**config.mk**
```make
export PLATFORM = asap7
export DESIGN_NAME = detect_frame_ctrl
export DESIGN_NICKNAME = d
export VERILOG_FILES = /design/src/rtl/detect_frame_ctrl_pkg.sv /design/src/rtl/detect_frame_ctrl_sat_counter.sv /design/src/rtl/detect_frame_ctrl.sv
export SDC_FILE = /design/constraint.sdc
export NUM_CORES = 1
export LEC_CHECK = 0
export BUFFER_PORTS_ARGS = -buffer_cell BUFx2_ASAP7_75t_R
export CAP_MARGIN = 20
export CORE_MARGIN = 2
export CORE_UTILIZATION = 53
export CORNER = WC
export DETAILED_ROUTE_END_ITERATION = 8
export GPL_TIMING_DRIVEN = 0
export PLACE_DENSITY = 0.73
export SKIP_CTS_REPAIR_TIMING = 1
export SLEW_MARGIN = 15
export SYNTH_ARGS = -nofsm -noshare
export SYNTH_HDL_FRONTEND = slang
export SYNTH_SLANG_ARGS = --single-unit
```
**constraint.sdc**
```tcl
# times in ps, capacitances in fF
create_clock -name clk -period 530 [get_ports clk]
set_clock_uncertainty 5 [all_clocks]
set_input_delay 106 -clock clk [delete_from_list [all_inputs] [get_ports clk]]
set_output_delay 106 -clock clk [all_outputs]
set_load 0.5 [all_outputs]
```
**src/rtl/detect_frame_ctrl_pkg.sv**
```systemverilog
// Shared definitions for the detector frame sequencer: FSM encodings and lag limit.
package detect_frame_ctrl_pkg;

    // Largest supported detector flag lag in cycles.
    localparam int unsigned FLAG_LAT_MAX = 3;

    // Sequencer FSM encodings.
    localparam logic [2:0] S_IDLE  = 3'd0;
    localparam logic [2:0] S_CLEAR = 3'd1;
    localparam logic [2:0] S_SHIFT = 3'd2;
    localparam logic [2:0] S_DRAIN = 3'd3;
    localparam logic [2:0] S_DONE  = 3'd4;

endpackage

```
**src/rtl/detect_frame_ctrl_sat_counter.sv**
```systemverilog
// Saturating up-counter with synchronous clear; holds at all-ones instead of wrapping.
module detect_frame_ctrl_sat_counter #(
    parameter int unsigned W = 5
) (
    input  logic         clk,
    input  logic         rst,
    input  logic         clr,
    input  logic         en,
    output logic [W-1:0] cnt
);

    logic [W-1:0] cnt_q;

    // Clear wins over increment; increment stops at the maximum value.
    always_ff @(posedge clk or negedge rst) begin
        if (!rst) begin
            cnt_q <= '0;
        end else if (clr) begin
            cnt_q <= '0;
        end else if (en && (cnt_q != '1)) begin
            cnt_q <= cnt_q + 1'b1;
        end
    end

    assign cnt = cnt_q;

endmodule

```
**src/rtl/detect_frame_ctrl.sv**
```systemverilog
// Frame sequencer: resets a serial detector, shifts a captured frame into it MSB-first,
// counts flag pulses inside a lag-compensated window and reports with a done pulse.
module detect_frame_ctrl
    import detect_frame_ctrl_pkg::*;
#(
    parameter int unsigned WIDTH    = 16,
    parameter int unsigned CNT_W    = 5,
    parameter int unsigned FLAG_LAT = 0
) (
    input  logic             clk,
    input  logic             rst,
    input  logic             start,
    input  logic [WIDTH-1:0] frame_data,
    output logic             busy,
    output logic             done,
    output logic [CNT_W-1:0] match_cnt,
    output logic             det_din,
    output logic             det_rst,
    input  logic             det_flag
);

    localparam int unsigned BIT_W = $clog2(WIDTH + 1);
    localparam logic [BIT_W-1:0] BIT_LAST   = BIT_W'(WIDTH - 1);
    localparam logic [BIT_W-1:0] DRAIN_LAST = BIT_W'((FLAG_LAT > 0) ? (FLAG_LAT - 1) : 0);

    logic [2:0]       state_q, state_d;
    logic [WIDTH-1:0] shreg_q, shreg_d;
    logic [BIT_W-1:0] bit_cnt_q, bit_cnt_d;
    logic             det_din_q, det_din_d;
    logic             det_rst_q, det_rst_d;
    logic             accept;
    logic             in_shift;
    logic             window;

    assign accept   = (state_q == S_IDLE) && start;
    assign in_shift = (state_q == S_SHIFT);

    // Next-state logic; det_din is computed one cycle ahead so the output is a flop.
    always_comb begin
        state_d   = state_q;
        shreg_d   = shreg_q;
        bit_cnt_d = bit_cnt_q;
        det_din_d = 1'b0;
        case (state_q)
            S_IDLE: begin
                if (start) begin
                    state_d = S_CLEAR;
                    shreg_d = frame_data;
                end
            end
            S_CLEAR: begin
                state_d   = S_SHIFT;
                bit_cnt_d = '0;
                det_din_d = shreg_q[WIDTH-1];
                shreg_d   = {shreg_q[WIDTH-2:0], 1'b0};
            end
            S_SHIFT: begin
                if (bit_cnt_q == BIT_LAST) begin
                    state_d   = (FLAG_LAT > 0) ? S_DRAIN : S_DONE;
                    bit_cnt_d = '0;
                end else begin
                    bit_cnt_d = bit_cnt_q + 1'b1;
                    det_din_d = shreg_q[WIDTH-1];
                    shreg_d   = {shreg_q[WIDTH-2:0], 1'b0};
                end
            end
            S_DRAIN: begin
                // Bit counter is reused to time the drain.
                if (bit_cnt_q == DRAIN_LAST) begin
                    state_d = S_DONE;
                end else begin
                    bit_cnt_d = bit_cnt_q + 1'b1;
                end
            end
            S_DONE: begin
                state_d = S_IDLE;
            end
            default: begin
                state_d = S_IDLE;
            end
        endcase
        det_rst_d = (state_d != S_CLEAR);
    end

    // State and registered detector-side outputs.
    always_ff @(posedge clk or negedge rst) begin
        if (!rst) begin
            state_q   <= S_IDLE;
            shreg_q   <= '0;
            bit_cnt_q <= '0;
            det_din_q <= 1'b0;
            det_rst_q <= 1'b0;
        end else begin
            state_q   <= state_d;
            shreg_q   <= shreg_d;
            bit_cnt_q <= bit_cnt_d;
            det_din_q <= det_din_d;
            det_rst_q <= det_rst_d;
        end
    end

    // Count window: SHIFT occupancy delayed by the detector's flag lag.
    if (FLAG_LAT > 0) begin : g_lag
        logic [FLAG_LAT:0] win_line;
        assign win_line[0] = in_shift;
        // Delay line of SHIFT valids.
        always_ff @(posedge clk or negedge rst) begin
            if (!rst) begin
                win_line[FLAG_LAT:1] <= '0;
            end else begin
                win_line[FLAG_LAT:1] <= win_line[FLAG_LAT-1:0];
            end
        end
        assign window = win_line[FLAG_LAT];
    end else begin : g_nolag
        assign window = in_shift;
    end

    detect_frame_ctrl_sat_counter #(
        .W (CNT_W)
    ) u_match_cnt (
        .clk (clk),
        .rst (rst),
        .clr (accept),
        .en  (window && det_flag),
        .cnt (match_cnt)
    );

    assign busy    = (state_q != S_IDLE);
    assign done    = (state_q == S_DONE);
    assign det_din = det_din_q;
    assign det_rst = det_rst_q;

endmodule
```
After elaboration in Yosys (flattened, before gate mapping):

Index checks and enable logic that the tools add are counted.

* register bits after elaboration: 31
* input port bits: 20
* output and inout port bits: 9
* logic and storage cells: 43

* add/subtract/negate cells: 2
* equal/unequal tests: 10
* multiplexer cells: 14
* reduce and logical (&&, ||, !) cells: 11

Operators with widths (number)
* 16-bit one-hot mux with 3 select lines: 1
* 16-bit two-way mux: 2
* 5-bit two-way mux: 4
* 5-bit one-hot mux with 3 select lines: 1
* 3-bit one-hot mux with 4 select lines: 1
* 5-bit by 1-bit adder with 5-bit output (second input constant): 2
* 3-bit two-way mux: 3
* 3-bit nonzero test: 3
* 3-bit by 2-bit == test with 1-bit output (second input constant): 2
* 2-bit inequality test (second input constant): 3
* 5-bit by 4-bit == test with 1-bit output (second input constant): 1
* 5-bit logical NOT: 1
* 5-bit inequality test (second input constant): 1
* 3-bit by 1-bit == test with 1-bit output (second input constant): 1
* 3-bit == test (second input constant): 1
* 1-bit logical AND: 3
* 3-bit logical NOT: 1
* 3-bit by 1-bit inequality test with 1-bit output (second input constant): 1
* 3-bit AND reduction: 1
* 1-bit one-hot mux with 2 select lines: 1
* 2-bit AND reduction: 1
* 2-bit nonzero test: 1
* 1-bit two-way mux: 1

Depth between registers and ports, before layout:

Gate-level depths: netlist (run 1).

* word-level depth: 5
* depth in mapped cells: 7
* gate-level depth less buffers: 5

Cells and area by module:

A second synthesis (run 1) with hierarchy kept.

* cells, all modules: 194
* area, all modules: 26.273 um2

Modules (own cells, without submodules)
* detect_frame_ctrl: times used 1, cells each 165, area an instance 22.103 um2, seq. area each 9.856 um2
* detect_frame_ctrl_sat_counter: times used 1, cells each 29, area an instance 4.170 um2, seq. area each 1.895 um2

Worst setup path before layout (run 1):

No wires, ideal clock.

* path kind: reg-to-reg
* start: reg state_q[1]
* end: reg shreg_q[1]
* library setup time: 34.1 ps
* arrival time: 359.4 ps
* required time: 490.9 ps
* slack: 131.4 ps
* cell stages (with the launch flop): 7
* path buffers: 2
* clock period less this slack: 398.6 ps
* cell sequence: DFFASRHQNx1 -> BUFx2 -> OR3x1 -> AO31x2 -> BUFx3 -> NAND2x1 -> OA21x2

* cells in the longest elaborated chain, start to end: 3
* elaborated cells on any way between the ends: 8
* classes of those cells: eq/ne: 4; mux: 1; reduce/logical: 3

RTL lines
* start: declaration: RTL line detect_frame_ctrl.sv:26 `logic [2:0] state_q, state_d;`
* start signal: assignment: RTL line detect_frame_ctrl.sv:94 `state_q <= state_d;`
* 3-bit by 2-bit == test with 1-bit output (tied with other cells): RTL line detect_frame_ctrl.sv:44 `case (state_q)`
* 2-bit inequality test (no source line) or 3-bit nonzero test (tied branches)
* 3-bit AND reduction (no source line)
* end signal: assignment: RTL line detect_frame_ctrl.sv:95 `shreg_q <= shreg_d;`
* end: declaration: RTL line detect_frame_ctrl.sv:27 `logic [WIDTH-1:0] shreg_q, shreg_d;`

Parallel ways exist; a longest one is shown, timed or not.
A chain may end at the register's enable or synchronous reset.

Worst setup path after layout (run 1):

* start: reg state_q[1]
* end: out done

* cells in the longest elaborated chain, start to end: 1

RTL lines
* 3-bit == test: RTL line detect_frame_ctrl.sv:130 `assign done = (state_q == S_DONE);`
* end: declaration: RTL line detect_frame_ctrl.sv:15 `output logic done,`

Every way passes these cells.

==> results of run 1 <==
[layout by cell type (no fill, tap or decap), types with 5 or more instances in the layout]
| cell type | Yosys | routed |
|---|---|---|
| BUFx2 | 8 | 41 |
| NAND2x1 | 24 | 24 |
| AO21x1 | 19 | 19 |
| TIEHIx1 | 1 | 31 |
| AND3x1 | 8 | 8 |
| INVx1 | 17 | 17 |
| OA21x2 | 21 | 21 |
| OR3x1 | 5 | 5 |
| OAI21x1 | 5 | 5 |
| OA211x2 | 5 | 5 |
| DFFASRHQNx1 | 31 | 31 |
| NOR2x1 | 18 | 18 |
| BUFx3 | 5 | 5 |
[area by class of cell]
| type | instances | area [um^2] | area share, % |
|---|---|---|---|
| multi-input combinational | 125 | 12.2 | 38.5 |
| sequential | 31 | 11.8 | 37.0 |
| timing repair buffer | 28 | 2.04 | 6.43 |
| tap | 50 | 1.46 | 4.59 |
| tie | 31 | 1.36 | 4.27 |
| buffer | 14 | 1.17 | 3.67 |
| inverter | 20 | 0.933 | 2.94 |
| clock buffer | 7 | 0.744 | 2.34 |
| clock inverter | 1 | 0.0729 | 0.230 |
[power breakdown]
group	switching [mW]	internal, mW	total, mW	leakage [nW]
Sequential	0.0185	0.0881	0.107	72.2
Combinational	0.108	0.109	0.217	210
Clock	0.0189	0.0193	0.0382	13.3
Total	0.145	0.217	0.362	295
[Yosys cell counts, drive strengths merged]
cell        n  share of area [%]
NOR3        1               0.61
BUF        14                4.5
OAI21       5                2.2
DFFASRHQN  31                 45
AND2        4                1.3
AO31        1               0.89
OR4         4                1.6
OA211       5                2.2
AOI21       2               0.89
AND3        8                2.7
AO21       19                6.4
OR2         2               0.67
AO211       1               0.89
INV        20                3.6
OA21       21                8.2
OR3         5                1.7
OAI22       1               0.56
AO22        1               0.50
AND4        2               0.78
NAND2      24                8.0
TIEHI       1               0.17
NOR2       18                6.0
XOR2        1               0.61
[layer usage]
metal / vias up / global-route usage [%] / share of wire [%]
M1: 727 / - / -
M2: 1029 / 10.1 / 37
M3: 101 / 9.42 / 48
M4: 24 / 1.89 / 9.9
M5: 0 / 2.35 / 4.4
M6: 0 / 0 / 0
M7: - / 0 / 0
[worst max path at each step]
stage / end / startpoint / slack [ps]
5_1_grt: done / state_q[1] / 38
3_3_place_gp: shreg_q[6] / state_q[1] / 110
3_5_place_dp: shreg_q[2] / state_q[1] / 108
6_report: done / state_q[1] / 60
2_1_floorplan: shreg_q[1] / state_q[1] / 131
4_1_cts: done / state_q[1] / 53
[cell families after synthesis]
logic type | count (synthesis)
other | 1
AND/OR/NAND/NOR | 68
buffers and inverters | 34
flip-flops | 31
XOR/XNOR | 1
AO/OA/AOI/OAI | 56
[registers in the layout (all words and copies together), names as in the netlist]
name and count:
shreg_q 16, bit_cnt_q 5, u_match_cnt.cnt 5, state_q 3
det_din 1, det_rst 1
[metrics by stage]
step / setup WS [ps] / hold WS [ps] / power (mW) / cell area (um^2)
floorplan: 131 / 72.8 / 0.296 / 27.4
global placement: 110 / 87.7 / 0.324 / 30.9
detailed placement: 108 / 88.5 / 0.325 / 30.9
CTS: 53.4 / 55.8 / 0.363 / 31.7
global route: 38.2 / 52.1 / 0.378 / 31.7
finish: 60.1 / 57.0 / 0.362 / 31.7
[critical path: cells and delay by family (launching register included)]
kind | cells | cell delay, ps
AND/OR/NAND/NOR | 2 | 61
buffers and inverters | 2 | 100
flip-flops | 1 | 122
==> impl_metrics.py, run 1 <==
metrics = {
    "detailed_routing": {
        "drtIter0Drc": 60,
        "post_drt_wl_per_cell_um": 1.54,
        "wl_m2_um": 176,
        "viasPerCell": 6.13,
        "wl_m4_um": 47,
        "wirelength_um": 473,
        "vias": 1881,
        "drt-pass1-iter-count": 2,
        "drc": 0,
        "ant_nets": 0,
        "wl_m3_um": 226,
    },
    "finish": {
        "nFillCells": 275,
        "stdcell_count": 307,
        "syn2layout_area_growth_pct": 21.6,
        "drive_above_1_share_pct": 34.2,
        "final_core_utilization_pct": 67.5,
        "final_net_count": 276,
        "antenna_cells": 0,
    },
    "synthesis": {
        "synth_comb_area_leader": "simple AND/OR/NAND/NOR gates",
        "syn-cell-area_um2": 26.1,
        "ys_warn_count": 1,
        "synth-adder-area-share_pct": 0,
        "synth_simple_gate_area_share_pct": 23.4,
        "synth_cell_type_count": 27,
        "ys_ff_latch": 31,
        "avgSynthCellArea_um2": 0.137,
        "ys_seq_area_share_pct": 45.0,
        "synth-compound-area-share_pct": 22.8,
        "synth_cells": 191,
        "synth-xor-area-share_pct": 0.614,
    },
    "flow_run": {
        "maxCapViolations": 0,
    },
    "sta": {
        "relSlewSlack_pct": 34.6,
        "fin_crit_sh_pct": 88.7,
        "setup_viol": 0,
        "hold_viol": 0,
        "slew_violations": 0,
        "worst-slew-pin-transition_ps": 209,
        "period_needed_ps": 470,
        "rsz0062_at_grt": "false",
        "setup_tns_ps": 0,
        "fmax_ghz": 2.13,
    },
    "placement": {
        "port_buffers": 28,
        "dpl.hpwl_um": 347,
        "gp_congestion": 0.550,
        "dp_cells": 299,
    },
    "grt": {
        "grt_pass1_vias": 1732,
        "grtUsageTotal_pct": 4.85,
        "grt_max_degree": 32,
        "grt_first_pass_wirelength_um": 766,
        "gr-total-overflow": 0,
    },
    "setup_path": {
        "slowest_delay_ps": 122,
        "cp_max_fo": 10,
        "worst_r2r_path_depth": 6,
        "crit_path_start_kind": "flop",
        "setup.worst_path.end_class": "output port",
        "cpMostUsedCell": "BUFx2",
        "r2r_slack_ps": 101,
        "cp.arrival_ps": 359,
        "timing.rr.start": "state_q[1]",
        "r2r_end": "shreg_q[5]",
        "crit_slowest_cell": "DFFASRHQNx1",
        "path_cells": "BUFx2 > NAND2x1 > NOR2x1 > BUFx2",
        "criticalPathCategory": "flop to output port",
        "required_ps": 419,
    },
    "cts": {
        "clk_path_buf_depth": 2,
        "clk_pin_slew_worst_paths_ps": 46,
        "cts-root-buf": "BUFx2",
        "clkSinkCount": 31,
        "insertion_delay_ps": 77,
        "cts_buffers": 5,
        "h-tree-depth": 2,
        "cts_tree": "done",
    },
    "floorplan": {
        "core_area_um2": 47.0,
        "io_pins": 29,
        "dieArea_um2": 121,
        "die_w_um": 11.0,
        "start_util_pct": 55.5,
        "die-height_um": 11.0,
        "floorplan.rows": 25,
    },
    "status": {
        "status": "finished clean",
    },
    "power": {
        "p_per_area_nw_per_um2": 11400,
        "leakagePower_nw": 295,
        "ir_worst_vdd_uv": 2650,
    },
    "min_path": {
        "hold_path.class": "input port to async pin",
    },
}
Power figures use the tool's default switching activity.
==> inputs of run 2 (changes only) <==
- CORE_MARGIN: 2 -> unset
- CORE_UTILIZATION: 53 -> 32
- CTS_CLUSTER_DIAMETER: unset -> 25
- PLACE_DENSITY: 0.73 -> 0.48
==> run 2 against run 1 <==
Register-to-register slack got worse by 5 ps. Critical endpoint unchanged. Non-clock buffer count unchanged. Largest power group unchanged. First-iteration DRC count decreased by 60%.
==> impl_metrics.py, run 2 (same netlist as run 1, synthesis figures left out) <==
metrics = {
    "setup_path": {
        "crit_path_start_kind": "flop",
        "r2r_end": "shreg_q[12]",
        "cpMostUsedCell": "BUFx2",
        "slowest_delay_ps": 124,
        "path_cells": "BUFx2 > NAND2x1 > NOR2x1 > BUFx2",
        "cp_max_fo": 10,
        "timing.rr.start": "state_q[1]",
        "crit_slowest_cell": "DFFASRHQNx1",
        "critPathBufInv": 2,
        "criticalPathCategory": "flop to output port",
        "r2r_slack_ps": 96,
        "crit_family": "flip-flops",
        "required_ps": 419,
        "cp.arrival_ps": 364,
        "setup.worst_path.end_class": "output port",
        "worst-path-stages": 4,
        "worst_r2r_path_depth": 6,
    },
    "floorplan": {
        "floorplan.rows": 33,
        "core_area_um2": 79.9,
        "die-height_um": 11.0,
        "dieArea_um2": 122,
        "io_pins": 29,
        "die_w_um": 11.0,
        "start_util_pct": 32.7,
    },
    "sta": {
        "worst-slew-pin-transition_ps": 219,
        "rsz0062_at_grt": "false",
        "period_needed_ps": 475,
        "relSlewSlack_pct": 31.6,
        "fmax_ghz": 2.11,
        "slew_violations": 0,
        "setup_tns_ps": 0,
        "hold_viol": 0,
        "finalWorstSetupSlack_ps": 55.4,
        "setup_viol": 0,
        "fin_crit_sh_pct": 89.6,
        "holdWs_ps": 60.1,
    },
    "detailed_routing": {
        "viasPerCell": 5.69,
        "top_layer_used": "M5",
        "drc": 0,
        "drtIter0Drc": 24,
        "wl_m4_um": 30,
        "wl_m2_um": 211,
        "ant_nets": 0,
        "wl_m3_um": 241,
        "vias": 1838,
        "post_drt_wl_per_cell_um": 1.55,
        "wirelength_um": 501,
        "drt-pass1-iter-count": 2,
    },
    "finish": {
        "antenna_cells": 0,
        "final_net_count": 276,
        "final_cell_mix": "BUFx2 (42), DFFASRHQNx1 (31), TIEHIx1 (31)",
        "drive_above_1_share_pct": 34.2,
        "mostFrequentLayoutCell": "BUFx2",
        "nFillCells": 463,
        "largest_reg_flops": 16,
        "top_register": "shreg_q",
        "syn2layout_area_growth_pct": 22.4,
        "final_core_utilization_pct": 40.0,
    },
    "cts": {
        "insertion_delay_ps": 76,
        "clk_pin_slew_worst_paths_ps": 50,
        "cts-root-buf": "BUFx2",
        "clkSinkCount": 31,
        "cts_tree": "done",
        "h-tree-depth": 2,
        "clk_path_buf_depth": 2,
        "cts_buffers": 5,
    },
    "grt": {
        "gr-total-overflow": 0,
        "grt_pass1_vias": 1738,
        "grt_max_degree": 32,
        "grt_first_pass_wirelength_um": 794,
        "grtUsageTotal_pct": 5.14,
    },
    "placement": {
        "port_buffers": 28,
        "gp_congestion": 0.504,
        "pre_cts_ws_ps": 102,
        "dpl.hpwl_um": 353,
    },
    "status": {
        "status": "finished clean",
    },
    "flow_run": {
        "maxCapViolations": 0,
    },
    "power": {
        "p_per_area_nw_per_um2": 11100,
        "ir_worst_vdd_uv": 2300,
        "leakagePower_nw": 289,
    },
    "min_path": {
        "hold_path.class": "input port to async pin",
    },
}
==> run 2: power breakdown <==
group          internal, mW  switching [mW]  leakage [nW]  total [mW]
logic                 0.109           0.108           210       0.218
clock network        0.0102          0.0189          7.78      0.0292
registers            0.0881          0.0188          72.2       0.107
==> run 2: worst max path at each step <==
stage | slack [ps] | startpoint | to
floorplan | 131 | state_q[1] | shreg_q[1]
global placement | 100 | state_q[1] | shreg_q[6]
detailed placement | 102 | state_q[1] | shreg_q[6]
CTS | 50 | state_q[1] | done
global route | 35 | state_q[1] | done
finish | 55 | state_q[1] | done
==> run 2: area by class of cell <==
class	instances	area (um^2)	area share [%]
well taps	66	1.92	6.02
repair buffers	28	2.04	6.38
clock inverters	2	0.146	0.456
multi-input cells	125	12.2	38.2
plain buffers	14	1.17	3.65
flip-flops and latches	31	11.8	36.8
clock buffers	6	0.437	1.37
tie cells	31	1.36	4.24
inverters	20	0.933	2.92
==> run 2: metrics by stage <==
stage / area [um^2] / power (mW) / instances
final: 32.0 / 0.354 / 323
after CTS: 32.0 / 0.357 / 323
after global routing: 32.0 / 0.371 / 323
after floorplan: 27.4 / 0.296 / 221
after global placement: 31.4 / 0.328 / 315
after detailed placement: 31.4 / 0.327 / 315
==> run 2: per-layer routing <==
metal	vias up	track usage [%]
M1	727	-
M4	20	1.91
M3	68	10.4
M6	0	0
M2	1023	11.1
M7	-	0
M5	0	1.74
==> inputs of run 3 (changes only) <==
- PLACE_DENSITY: 0.48 -> unset
- PLACE_DENSITY_LB_ADDON: unset -> 0.12
==> run 3 against run 2 <==
Global-route usage about the same. Clock power down 12%. First-iteration DRC count rose to 2.6 times the previous value. Clock-buffer cell count unchanged. Sequential cell count unchanged. Routed wire length down 1.4%. Maximum frequency about the same. Die area unchanged. Total power down 1.2%.
==> impl_metrics.py, run 3 (same netlist as run 1, synthesis figures left out) <==
metrics = {
    "status": {
        "status": "finished clean",
    },
    "cts": {
        "insertion_delay_ps": 74,
        "cts_tree": "done",
        "clkSinkCount": 31,
        "cts-root-buf": "BUFx2",
        "cts_buffers": 5,
        "clk_path_buf_depth": 2,
        "h-tree-depth": 2,
        "clk_pin_slew_worst_paths_ps": 45,
    },
    "setup_path": {
        "required_ps": 419,
        "crit_path_start_kind": "flop",
        "cp.arrival_ps": 364,
        "cp_max_fo": 10,
        "setup.worst_path.end_class": "output port",
        "criticalPathCategory": "flop to output port",
    },
    "grt": {
        "grtUsageTotal_pct": 5.13,
        "grt_pass1_vias": 1723,
        "grt_first_pass_wirelength_um": 801,
        "gr-total-overflow": 0,
        "grt_max_degree": 32,
    },
    "finish": {
        "largest_reg_flops": 16,
        "drive_above_1_share_pct": 33.7,
        "final_cell_mix": "BUFx2 (42), DFFASRHQNx1 (31), TIEHIx1 (31)",
        "nFillCells": 453,
        "syn2layout_area_growth_pct": 21.9,
        "final_net_count": 276,
        "mostFrequentLayoutCell": "BUFx2",
        "antenna_cells": 0,
        "design_area_um2": 31.8,
        "top_register": "shreg_q",
    },
    "detailed_routing": {
        "vias": 1840,
        "wirelength_um": 494,
        "drt-pass1-iter-count": 3,
        "drc": 0,
        "drtIter0Drc": 62,
        "ant_nets": 0,
        "viasPerCell": 5.73,
        "post_drt_wl_per_cell_um": 1.54,
    },
    "sta": {
        "relSlewSlack_pct": 31.3,
        "fmax_ghz": 2.11,
        "hold_viol": 0,
        "setup_viol": 0,
        "period_needed_ps": 475,
        "worst-slew-pin-transition_ps": 220,
        "fin_crit_sh_pct": 89.5,
        "rsz0062_at_grt": "false",
        "slew_violations": 0,
        "setup_tns_ps": 0,
    },
    "flow_run": {
        "maxCapViolations": 0,
    },
    "power": {
        "ir_worst_vdd_uv": 2190,
        "p_per_area_nw_per_um2": 11000,
        "leakagePower_nw": 287,
        "p_total_uw": 350,
    },
    "placement": {
        "port_buffers": 28,
        "dpl.hpwl_um": 347,
        "gp_congestion": 0.503,
        "place_area_um2": 31.4,
    },
    "floorplan": {
        "start_util_pct": 32.7,
        "die_w_um": 11.0,
        "floorplan.rows": 33,
        "die-height_um": 11.0,
        "dieArea_um2": 122,
        "core_area_um2": 79.9,
        "io_pins": 29,
    },
    "min_path": {
        "hold_path.class": "input port to async pin",
    },
}
-- run 3: cell types whose count changed in the layout (fill, tap and decap cells not counted), sizes merged --
cell  previous run  this run
INV             22        20
-- run 3: cell type report --
class,count,area (um^2),area share [%]
buffer,14,1.17,3.66
clock buffer,6,0.437,1.37
inverter,20,0.933,2.93
multi-input combinational,125,12.2,38.4
sequential,31,11.8,36.9
tap,66,1.92,6.05
tie,31,1.36,4.26
timing repair buffer,28,2.04,6.41
-- run 3: critical path, cell delays in order (launching register included) --
cell and delay [ps]:
DFFASRHQNx1 123, BUFx2 69, NAND2x1 41, NOR2x1 21, BUFx2 33
-- run 3: final timing paths --
check / start / end / slack, ps / depth (start not counted)
max in group asynchronous: rst / u_match_cnt.cnt[4] / 404 / 1
min: rst / shreg_q[13] / 62 / 1
min reg2reg: u_match_cnt.cnt[4] / u_match_cnt.cnt[4] / 87 / 1
max reg2reg: state_q[1] / shreg_q[6] / 93 / 6
min in group clk: start / u_match_cnt.cnt[4] / 71 / 3
max: state_q[1] / done / 55 / 4
-- run 3: metal layers --
metal / routed length (um) / vias up / GRT usage (%)
M4: 28 / 22 / 1.84
M3: 233 / 62 / 9.57
M6: 0 / 0 / 0
M5: 15 / 0 / 1.77
M7: 0 / - / 0
M1: - / 725 / -
M2: 216 / 1031 / 12.1
-- run 3: through the flow --
step	hold WS, ps	instances	utilization [%]	setup WS, ps
after floorplan	72.8	221	-	131
after global placement	88.6	315	39.3	102
after detailed placement	89.3	315	39.3	102
after CTS	64.5	321	39.9	49.7
after global routing	67.3	321	39.9	34.9
final	62.3	321	39.9	55.4
-- run 3: power breakdown --
part	internal (mW)	leakage (nW)	total, mW	switching, mW
clock network	0.00897	5.66	0.0257	0.0167
registers	0.0882	72.2	0.107	0.0185
logic	0.109	210	0.217	0.108
total	0.207	287	0.350	0.143
